===== src/rtl/full_adder_bist.sv =====
// Response-side BIST for a 1-bit full adder: sweeps a/b/carry_in through all 8 vectors,
// checks sum/carry_out and reports error count, first failing vector and pass/done.
module full_adder_bist #(
    parameter int unsigned SETTLE_CYCLES = 1,
    parameter int unsigned ERR_W         = 4
) (
    input  logic             clk,
    input  logic             rst_n,
    input  logic             start,
    output logic             a,
    output logic             b,
    output logic             carry_in,
    input  logic             sum,
    input  logic             carry_out,
    output logic             busy,
    output logic             done,
    output logic             pass,
    output logic [ERR_W-1:0] err_count,
    output logic [2:0]       first_fail_vec,
    output logic             first_fail_valid
);

    localparam int unsigned CntW = (SETTLE_CYCLES > 1) ? $clog2(SETTLE_CYCLES) : 1;
    localparam logic [CntW-1:0] CntLast = CntW'(SETTLE_CYCLES - 1);

    typedef enum logic [1:0] {StIdle, StDrive, StCheck, StDone} state_e;

    state_e           state_q;
    logic [2:0]       vec_q;
    logic [CntW-1:0]  cnt_q;
    logic             exp_sum;
    logic             exp_carry;
    logic             mismatch;
    logic [ERR_W-1:0] err_inc;

    assign a        = vec_q[2];
    assign b        = vec_q[1];
    assign carry_in = vec_q[0];

    always_comb begin
        exp_sum   = ^vec_q;
        exp_carry = (vec_q[2] & vec_q[1]) | (vec_q[2] & vec_q[0]) | (vec_q[1] & vec_q[0]);
        // One failure per vector, regardless of how many responses are wrong.
        mismatch  = (sum != exp_sum) || (carry_out != exp_carry);
        err_inc   = (err_count == {ERR_W{1'b1}}) ? err_count : err_count + ERR_W'(1);
    end

    always_ff @(posedge clk or negedge rst_n) begin
        if (!rst_n) begin
            state_q          <= StIdle;
            vec_q            <= '0;
            cnt_q            <= '0;
            busy             <= 1'b0;
            done             <= 1'b0;
            pass             <= 1'b0;
            err_count        <= '0;
            first_fail_vec   <= '0;
            first_fail_valid <= 1'b0;
        end else begin
            case (state_q)
                StIdle, StDone: begin
                    if (start) begin
                        state_q          <= StDrive;
                        vec_q            <= '0;
                        cnt_q            <= '0;
                        busy             <= 1'b1;
                        done             <= 1'b0;
                        pass             <= 1'b0;
                        err_count        <= '0;
                        first_fail_vec   <= '0;
                        first_fail_valid <= 1'b0;
                    end
                end
                StDrive: begin
                    if (cnt_q == CntLast) begin
                        state_q <= StCheck;
                    end else begin
                        cnt_q <= cnt_q + 1'b1;
                    end
                end
                StCheck: begin
                    if (mismatch) begin
                        err_count <= err_inc;
                        if (!first_fail_valid) begin
                            first_fail_vec   <= vec_q;
                            first_fail_valid <= 1'b1;
                        end
                    end
                    if (vec_q == 3'd7) begin
                        state_q <= StDone;
                        busy    <= 1'b0;
                        done    <= 1'b1;
                        pass    <= !mismatch && (err_count == '0);
                    end else begin
                        vec_q   <= vec_q + 3'd1;
                        cnt_q   <= '0;
                        state_q <= StDrive;
                    end
                end
                default: state_q <= StIdle;
            endcase
        end
    end

endmodule

===== config.mk =====
export PLATFORM = ihp-sg13g2
export DESIGN_NAME = full_adder_bist
export DESIGN_NICKNAME = d
export VERILOG_FILES = /design/src/rtl/full_adder_bist.sv
export SDC_FILE = /design/constraint.sdc
export NUM_CORES = 1
export LEC_CHECK = 0
export CORE_AREA = 18 18 81 84
export DETAILED_ROUTE_END_ITERATION = 7
export DIE_AREA = 0 0 99 102
export DONT_BUFFER_PORTS = 1
export SYNTH_ARGS = -nofsm -noshare
export SYNTH_HDL_FRONTEND = slang
export SYNTH_SLANG_ARGS = --single-unit

===== constraint.sdc =====
create_clock -name clk -period 1.45 [get_ports clk]
set_input_delay 0.29 -clock clk [delete_from_list [all_inputs] [get_ports clk]]
set_output_delay 0.29 -clock clk [all_outputs]
set_load 0.05 [all_outputs]

==> results of run 1 <==
per-layer routing:
layer / track usage, % / vias to the layer above / wire length (um)
Metal5: 0 / - / 0
Metal4: 0 / 0 / 52
Metal3: 7.92 / 18 / 1420
Metal2: 11.7 / 366 / 1630
Metal1: - / 403 / -
synthesized netlist by cell type (all sizes together) (2+ instances only):
library cell and number:
nand3b 3, a21oi 4, a21o 9, nor2b 2, nor2 6, nand2b 5, nor4 2, a221oi 4
o21ai 14, inv 6, nand3 7, nand4 2, nand2 10, dfrbpq 16, buf 6, xor2 2
mux2 2
worst max path at each step:
stage / start / end / slack (ns) / cells after the start
final: vec_q[0] / first_fail_vec[1] / 0.24 / 5
after global routing: vec_q[0] / pass / 0.09 / 5
after CTS: vec_q[0] / pass / 0.23 / 4
after detailed placement: vec_q[0] / pass / 0.25 / 5
after global placement: vec_q[0] / first_fail_vec[1] / 0.28 / 5
after floorplan: vec_q[2] / first_fail_vec[0] / 0.25 / 6
cell type report:
class | instances | area, um2
fill | 252 | 2280
multi-input combinational | 77 | 800
sequential | 16 | 784
timing repair buffer | 9 | 67.1
clock buffer | 5 | 45.4
inverter | 6 | 32.7
state kept, by name, indices dropped and copies added, names as in the netlist:
signal and count:
done 1, first_fail_valid 1, vec_q 3, state_q 2, err_count 4, busy 1, pass 1, first_fail_vec 3
cells by family (layout without fill, tap and decap cells):
group                     Yosys count  in the layout  share of synthesized area, %
buffers and inverters              12             20                          10.0
muxes                               2              2                          2.27
AOI/OAI and AO/OA                  32             32                          19.7
xor gates and xnor gates            3              3                          2.47
DFF                                16             16                          44.5
and+or+nand+nor                    40             40                          21.0
power groups by stage:
stage | Combinational, mW | Sequential (mW) | Clock [mW]
2_1_floorplan | 0.667 | 1.17 | 0
3_3_place_gp | 0.739 | 1.12 | 0
3_5_place_dp | 0.766 | 1.12 | 0
4_1_cts | 0.773 | 1.11 | 0.163
5_1_grt | 0.868 | 1.13 | 0.187
6_report | 0.772 | 1.11 | 0.160
critical path, delay by kind of cell (launching register included):
family                 cells  cell delay [ns]
multiplexers               1             0.20
AO/OA/AOI/OAI              2             0.27
buffers and inverters      2             0.36
flip-flops                 1             0.25
==> reports/qor.csv, run 1 <==
metric,value,unit
pwr-share-clk,7.8,%
grt_util_all_layers,4.81,%
outcome,"finished, final reports clean",
endpoint_kind,register,
synth_largest_area_cell,dfrbpq_1,
hp-class,in -> async,
first_global_vias,798,
slew_headroom,87.2,%
finalMaxSlewViolations,0,
worstRegToRegCells,5,
place_ws,0.250,ns
hold_viol,0,
synthTopCellsByArea,"dfrbpq_1, o21ai_1, a21o_1",
reg2reg_from,vec_q[0],
min_period,1.21,ns
worstMarginPinSlew,0.320,ns
clock-sinks,16,
slowest_stage,dfrbpq_1,
crit_fanout,6,
grt_pass1_wl,5180,um
syn-instance-count,105,
setup_tns,0,ns
drive_above_1_share,9.73,%
critical-path-max-stage-delay,0.25,ns
setup_violations,0,
drt_pre_antenna_iters,4,
placed_cell_area,1680,um2
ctsHoldBuffers,0,
num_rows,17,
core_area,4010,um2
r2r_end,first_fail_vec[1],
htreeDepth,2,
io_buffers,0,
fin_ws,0.243,ns
final_cells,113,
grt_max_degree,17,
io_pins,19,
post_drt_wl_per_cell,27.5,um
clkLatencyLatePin,0.18,ns
mostFrequentLayoutCells,"dfrbpq_1, o21ai_1, nand2_1",
arrival,1.27,ns
final_area,1730,um2
cts_tree,done,
intPower,1.21,mW
ys_seq_area_share,44.5,%
cts_root_buffer,buf_2,
dp_hpwl,2390,um
crit_required,1.52,ns
max_freq,0.828,GHz
place.gp.congestion,0.488,
skew,0.00332,ns
route.detailed.drc,0,
p_sw,831,uW
ant_nets,0,
avgViaCountPerCell,6.96,
p_sw_share,40.7,%
synth_top_cell_area_share,44.5,%
grt_antenna_before_repair,0,
grt_setup_unrepaired,false,
dp.cells,108,
die_height,102,um
powerDensity,1180,nW/um2
yosysWarningCount,1,
clk_pin_slew,0.05,ns
syn-num-nets,110,
syn_to_final_growth,-1.75,%
postCtsSetupBuffers,0,
power.total,2.04,mW
num_vias,787,
final_util,43.1,%
maxCapViolCount,0,
reg2reg_slack,0.24,ns
grt-ovfl-total,0,
synth-seq-cells,16,
drv_fanout,0,
crit_chain,buf_2 -> buf_1 -> mux2_2 -> a221oi_1 -> a21o_1,
whs,0.201,ns
dieArea,10100,um2
drt_iter0_markers,60,
synth.distinct_cells,27,
ir_worst_vdd,9.11,mV
synth-main-ff-cell,dfrbpq_1,
seq_power_share,54.3,%
power_frac_comb,37.8,%
layout.nets,120,
numCtsBuffers,5,
antenna_cells,0,
start_kind,register,
clk_path_buf_depth,2,
layout_worst_path_cycle_share,83.3,%
wl,3110,um
leakage,149,nW
avgSynthCellArea,16.8,um2
tap_cells,0,
initial_utilization,43.9,%
fp.dieW,99,um
synth_area,1760,um2
critPathKind,reg -> reg,
post_cts_resized,0,
final_common_cell,dfrbpq_1,
Note: power is estimated with default switching activity, not from simulation.
==> run 2: changes to the inputs <==
--- a/config.mk
+++ b/config.mk
@@ -5,6 +5,7 @@
 export SDC_FILE = /design/constraint.sdc
 export NUM_CORES = 1
 export LEC_CHECK = 0
+export ABC_AREA = 1
 export CORE_AREA = 18 18 81 84
 export DETAILED_ROUTE_END_ITERATION = 7
 export DIE_AREA = 0 0 99 102
==> constraint.sdc (replaced) <==
create_clock -name clk -period 1.2 [get_ports clk]
set_input_delay 0.24 -clock clk [delete_from_list [all_inputs] [get_ports clk]]
set_output_delay 0.24 -clock clk [all_outputs]
set_load 0.05 [all_outputs]
==> run 2 against run 1 <==
Compared with the run above: synthesized area fell by 14%; power shrank 7.3%; clock power increased by 24%; register-to-register slack lost 0.05 ns; flip-flop and latch count unchanged; first-iteration DRC count grew 17%; critical path depth grew 5; non-clock buffer count stayed put; maximum frequency up 20%; cell count is 2.7% higher; highest routed layer unchanged.
==> reports/qor.csv, run 2 <==
metric,value,unit,change
min_period,1.01,ns,-0.201 ns
slowest_stage,dfrbpq_1,,
cts_tree,done,,
setup_tns,0,ns,unchanged
crit_fanout,8,,+2
arrival,1.07,ns,-0.20 ns
layout.nets,123,,+2.5%
core_area,4010,um2,unchanged
setup_violations,0,,unchanged
first_global_vias,688,,-14%
n_fill_cell,268,,+6.3%
clkLatencyLatePin,0.19,ns,about the same
metal3_length,1130,um,-21%
critical-path-max-stage-delay,0.23,ns,-0.02 ns
num_vias,651,,-17%
synthTopCellsByArea,"dfrbpq_1, nand2_1, nand2_2",,
start_kind,register,,
top_layer_used,Metal4,,
r2r_end,first_fail_vec[1],,
grt_max_degree,17,,unchanged
finalMaxSlewViolations,0,,unchanged
seq_area,786,um2,+0.23%
syn-num-nets,107,,-2.7%
synth_largest_area_cell,dfrbpq_1,,
grt-ovfl-total,0,,unchanged
numCtsBuffers,5,,unchanged
crit_required,1.27,ns,-0.25 ns
timing.critical_path.buf_inv,0,,-2
maxCapViolCount,0,,unchanged
worstMarginPinSlew,0.251,ns,-0.0691 ns
fp.dieW,99,um,unchanged
synth_compound_area_share,7.82,%,-12 points
top_regs,"err_count: 4 flops, first_fail_vec: 3 flops, vec_q: 3 flops",,
synth-seq-cells,16,,unchanged
crit_family,simple AND/OR/NAND/NOR gates,,
io_pins,19,,unchanged
synth-main-ff-cell,dfrbpq_1,,
clk_path_buf_depth,2,,unchanged
final_common_cell,nand2_1,,
grt_setup_unrepaired,false,,
reg2reg_slack,0.19,ns,-0.05 ns
whs,0.147,ns,-0.0536 ns
post_drt_wl_per_cell,20.7,um,-25%
syn_to_final_growth,7.46,%,
synth_commonest_cells,"nand2_1, dfrbpq_1, inv_1",,
skew,0.00538,ns,+0.00206 ns
intPower,1.19,mW,-1.9%
htreeDepth,2,,unchanged
yosysWarningCount,1,,unchanged
drv_fanout,0,,unchanged
avgSynthCellArea,14.8,um2,-12%
tap_cells,0,,unchanged
layout_worst_path_cycle_share,83.8,%,+0.56 points
metal2Wirelength,1250,um,-24%
worstRegToRegCells,10,,+5
synth_top_cell_area_share,52.0,%,+7.4 points
cts_root_buffer,buf_2,,
largest_reg_flops,4,,unchanged
synth_area,1510,um2,-14%
place.gp.congestion,0.475,,-2.6%
critPathKind,reg -> reg,,
io_buffers,0,,unchanged
synthMuxAreaShare,0,%,-2.3 points
reg2reg_from,vec_q[1],,
clock-sinks,16,,unchanged
mostFrequentLayoutCells,"nand2_1, dfrbpq_1, inv_1",,
post-synth-top-count-cell,nand2_1,,
drive_above_1_share,19.8,%,+10 points
die_height,102,um,unchanged
syn-instance-count,102,,-2.9%
leakage,152,nW,+1.8%
p_sw,705,uW,-15%
slew_headroom,90.0,%,+2.8 points
num_rows,17,,unchanged
drt_iter0_markers,70,,+17%
dieArea,10100,um2,unchanged
dp_hpwl,1880,um,-21%
power_frac_comb,30.7,%,-7.1 points
crit_top_cell,nand2_2,,
clk_pin_slew,0.05,ns,about the same
grt_util_all_layers,3.93,%,-0.88 points
synth_comb_area_leader,simple AND/OR/NAND/NOR gates,,
synth_xor_area_share,1.93,%,-0.55 points
initial_utilization,37.6,%,-6.3 points
outcome,"finished, final reports clean",,
largest-register,err_count,,
p_sw_share,37.2,%,-3.5 points
avgViaCountPerCell,5.61,,-19%
max_freq,0.994,GHz,+20%
hold_viol,0,,unchanged
ant_nets,0,,unchanged
cp_num_cells,10,,+5
drt_pre_antenna_iters,4,,unchanged
route.detailed.drc,0,,unchanged
ctsHoldBuffers,0,,unchanged
pwr-share-clk,10.5,%,+2.7 points
metal4_length,19,um,-63%
crit_chain,nand2_2 -> nand2_2 -> nand3_1 -> nand2_1 -> nand2_2 -> nand2_2 -> nand2_2 -> nand2_2 -> nand2_1 -> nand2_1,,
hp-class,in -> async,,
powerDensity,1170,nW/um2,-1.1%
endpoint_kind,register,,
synth.distinct_cells,16,,-41%
multiInputGateArea,610,um2,-24%
antenna_cells,0,,unchanged
ys_seq_area_share,52.0,%,+7.4 points
wl,2400,um,-23%
seq_power_share,58.7,%,+4.4 points
ir_worst_vdd,5.28,mV,-42%
synthSimpleGateAreaFrac,30.7,%,+9.7 points
grt_antenna_before_repair,0,,unchanged
grt_pass1_wl,4080,um,-21%
[run 2: cell types whose count changed in the layout (fill, tap and decap cells not counted), moves of 3 or more]
cell	change
nand2_1	+12
nand2_2	+10
a21o_1	-9
o21ai_1	-8
inv_1	+5
a221oi_1	-4
nand2b_1	-4
a21oi_1	+3
inv_2	+3
inv_4	+3
nand3_1	+3
nand3b_1	-3
[run 2: metrics by stage]
stage | setup slack [ns] | instance area [um2] | power (mW) | util [%] | std cells
2_1_floorplan | 0.0869 | 1510 | 1.57 | - | 102
3_3_place_gp | 0.206 | 1570 | 1.70 | 39.2 | 111
4_1_cts | 0.148 | 1620 | 1.91 | 40.4 | 116
6_report | 0.194 | 1620 | 1.89 | 40.4 | 116
3_5_place_dp | 0.161 | 1570 | 1.71 | 39.2 | 111
5_1_grt | 0.0504 | 1620 | 2.02 | 40.4 | 116
[run 2: cell families (layout without fill, tap and decap cells)]
logic type / after synthesis / count (layout)
buffers and inverters: 17 / 31
xor gates and xnor gates: 2 / 2
and+or+nand+nor: 54 / 54
AOI/OAI and AO/OA: 13 / 13
DFF: 16 / 16
[run 2: worst max-delay path by stage]
stage,startpoint,endpoint,slack (ns)
2_1_floorplan,vec_q[0],err_count[0],0.09
3_3_place_gp,vec_q[0],first_fail_vec[1],0.21
3_5_place_dp,vec_q[0],err_count[2],0.16
4_1_cts,vec_q[0],first_fail_vec[1],0.15
5_1_grt,vec_q[0],err_count[2],0.05
6_report,vec_q[1],first_fail_vec[1],0.19
[run 2: metal layers]
metal	track usage, %	vias up
Metal3	6.73	6
Metal5	0	-
Metal1	-	364
Metal2	9.21	281
Metal4	0	0
[run 2: area by class of cell]
| class | instances | share of cell area (%) |
|---|---|---|
| Inverter | 17 | 7.05 |
| Timing Repair Buffer | 9 | 4.03 |
| Sequential cell | 16 | 48.5 |
| Clock buffer | 5 | 2.80 |
| Multi-Input combinational cell | 69 | 37.6 |
[run 2: timing repair]
| action | in CTS | in global routing |
|---|---|---|
| hold endpoints to repair | 0 | 0 |
| endpoints found under the setup margin | 0 | 2 |
| gates resized for setup | 0 | 1 |
| setup buffers | 0 | 0 |
[run 2: power by group through the flow]
| stage | Sequential, mW | Clock, mW | Combinational [mW] |
|---|---|---|---|
| CTS | 1.11 | 0.209 | 0.587 |
| detailed placement | 1.13 | 0 | 0.581 |
| floorplan | 1.20 | 0 | 0.371 |
| global placement | 1.12 | 0 | 0.580 |
| global route | 1.13 | 0.240 | 0.657 |
| finish | 1.11 | 0.199 | 0.582 |
==> run 3: changes to the inputs <==
==> constraint.sdc (replaced) <==
create_clock -name clk -period 0.95 [get_ports clk]
set_input_delay 0.19 -clock clk [delete_from_list [all_inputs] [get_ports clk]]
set_output_delay 0.19 -clock clk [all_outputs]
set_load 0.05 [all_outputs]
==> run 3 against run 2 <==
Compared with the run above: the run now ends with negative setup slack unresolved; clock skew decreased by 0.0044 ns; setup slack got worse by 0.21 ns; clock power increased by 47%; largest power group unchanged; register-to-register slack got worse by 0.21 ns; global-route usage increased by 0.23 points; count of clock-buffer cells in the layout increased by 3; combinational power increased by 68%; sequential share of layout area decreased by 4.4 points; via count increased by 12%; flip-flop and latch count unchanged; sequential power increased by 21%.
==> reports/qor.csv, run 3 (same netlist as run 2, synthesis figures left out) <==
metric,value,unit,change
layout.nets,139,,+13%
route.detailed.drc,0,,unchanged
start_kind,register,,
die_height,102,um,unchanged
arrival,1.03,ns,-0.04 ns
numCtsBuffers,5,,unchanged
reg2reg_from,vec_q[0],,
clk_pin_slew,0.05,ns,about the same
syn_to_final_growth,18.8,%,
io_buffers,0,,unchanged
ctsHoldBuffers,0,,unchanged
grt_max_degree,17,,unchanged
drt_iter0_markers,40,,-43%
dp_hpwl,1980,um,+5.3%
post_drt_wl_per_cell,19.7,um,-4.4%
worstMarginPinSlew,0.248,ns,-0.00306 ns
n_fill_cell,262,,-2.2%
cts_tree,done,,
final_util,44.7,%,+4.3 points
grt-ovfl-total,0,,unchanged
clock-sinks,16,,unchanged
antenna_cells,0,,unchanged
layout_worst_path_cycle_share,102,%,+18 points
core_area,4010,um2,unchanged
crit_fanout,8,,unchanged
dieArea,10100,um2,unchanged
place.gp.congestion,0.478,,+0.61%
largest-register,err_count,,
powerDensity,1450,nW/um2,+25%
slew_headroom,90.1,%,+0.12 points
ant_nets,0,,unchanged
cts_root_buffer,buf_2,,
final_common_cell,buf_1,,
power.total,2.60,mW,+38%
crit_required,1.02,ns,-0.25 ns
clk_path_buf_depth,2,,unchanged
tap_cells,0,,unchanged
drv_fanout,0,,unchanged
mostFrequentLayoutCells,"buf_1, nand2_1, nand2_2",,
wl,2670,um,+11%
worstRegToRegCells,10,,unchanged
leakage,142,nW,-6.2%
fp.dieW,99,um,unchanged
violations,negative setup slack,,
r2r_end,first_fail_vec[2],,
maxCapViolCount,0,,unchanged
htreeDepth,2,,unchanged
startpoint,vec_q[0],,
dp.cells,118,,+6.3%
top_regs,"err_count: 4 flops, first_fail_vec: 3 flops, vec_q: 3 flops",,
final_cells,135,,+16%
clkLatencyLatePin,0.18,ns,about the same
io_pins,19,,unchanged
place_ws,-0.00985,ns,-0.171 ns
grt_pass1_wl,4440,um,+8.8%
grt_antenna_before_repair,0,,unchanged
largest_reg_flops,4,,unchanged
first_global_vias,734,,+6.7%
drt_pre_antenna_iters,4,,unchanged
finalMaxSlewViolations,0,,unchanged
avgViaCountPerCell,5.38,,-4.2%
min_period,0.967,ns,-0.0386 ns
fin_ws,-0.0175,ns,-0.211 ns
num_rows,17,,unchanged
ir_worst_vdd,16.2,mV,+210%
initial_utilization,37.6,%,unchanged
max_freq,1.03,GHz,+4.0%
crit_path_end,first_fail_vec[2],,
hp-class,in -> async,,
hold_viol,0,,unchanged
grt_setup_unrepaired,true,,
endpoint_kind,register,,
drive_above_1_share,25.9,%,+6.1 points
outcome,"finished, violations left",,
num_vias,726,,+12%
setup_violations,6,,+6
reg2reg_slack,-0.02,ns,-0.21 ns
setup_tns,-0.0657,ns,-0.0657 ns
grt_util_all_layers,4.16,%,+0.23 points
skew,0.000943,ns,-0.00444 ns
critPathKind,reg -> reg,,
run 3: changes by cell type in the layout (fill, tap and decap cells not counted):
| cell | delta |
|---|---|
| nand2_2 | +4 |
| buf_1 | +16 |
| inv_1 | -1 |
| nor2_2 | +2 |
| dfrbpq_1 | -2 |
| dfrbpq_2 | +2 |
| buf_2 | +3 |
| nor2_1 | -2 |
| nand2_1 | -4 |
| inv_2 | +1 |
run 3: critical path, cell delays in order, from the launching register on:
cell,delay (ns)
dfrbpq_2,0.22
nand2_2,0.08
nand2_2,0.06
nand3_1,0.09
nand2_2,0.05
nand2_2,0.05
nand2_2,0.04
nand2_2,0.11
nand2_2,0.08
nand2_2,0.05
nand2_1,0.04
run 3: what timing repair did:
item | in CTS | in global routing
setup buffers | 9 | 3
resized for setup | 2 | 6
endpoints found under the setup margin | 6 | 13
pin swaps | 1 | 2
run 3: area by class of cell:
type | instances | area, um2 | area share (%)
multi-input cells | 69 | 631 | 35.3
repair buffers | 25 | 187 | 10.4
clock buffers | 8 | 67.1 | 3.75
inverters | 17 | 116 | 6.48
flip-flops and latches | 16 | 789 | 44.1
run 3: worst min-delay path by stage:
stage | startpoint | end | slack [ns] | cells after the start
floorplan | state_q[1] | state_q[0] | 0.28 | 2
global placement | done | done | 0.28 | 2
detailed placement | pass | pass | 0.29 | 2
CTS | rst_n | vec_q[2] | 0.11 | 0
global route | rst_n | vec_q[2] | 0.08 | 0
finish | rst_n | err_count[1] | 0.10 | 0
run 3: report_power, final:
| part | total, mW | switching (mW) | internal (mW) |
|---|---|---|---|
| registers | 1.34 | 0.154 | 1.18 |
| logic | 0.976 | 0.656 | 0.320 |
| clock network | 0.293 | 0.153 | 0.139 |
| total | 2.60 | 0.964 | 1.64 |
run 3: metrics by stage:
step                      cell area [um2]  hold WS [ns]
after floorplan                      1510         0.277
after global placement               1630         0.284
after detailed placement             1630         0.288
after CTS                            1770         0.106
after global routing                 1790        0.0774
final                                1790         0.104
run 3: layer usage:
| layer | global-route usage (%) | up-vias | wire, um | share of wire (%) |
|---|---|---|---|---|
| Metal4 | 0 | 0 | 29 | 1.1 |
| Metal3 | 6.43 | 10 | 1140 | 43 |
| Metal2 | 10.6 | 316 | 1500 | 56 |
| Metal1 | - | 400 | - | - |
| Metal5 | 0 | - | 0 | 0 |
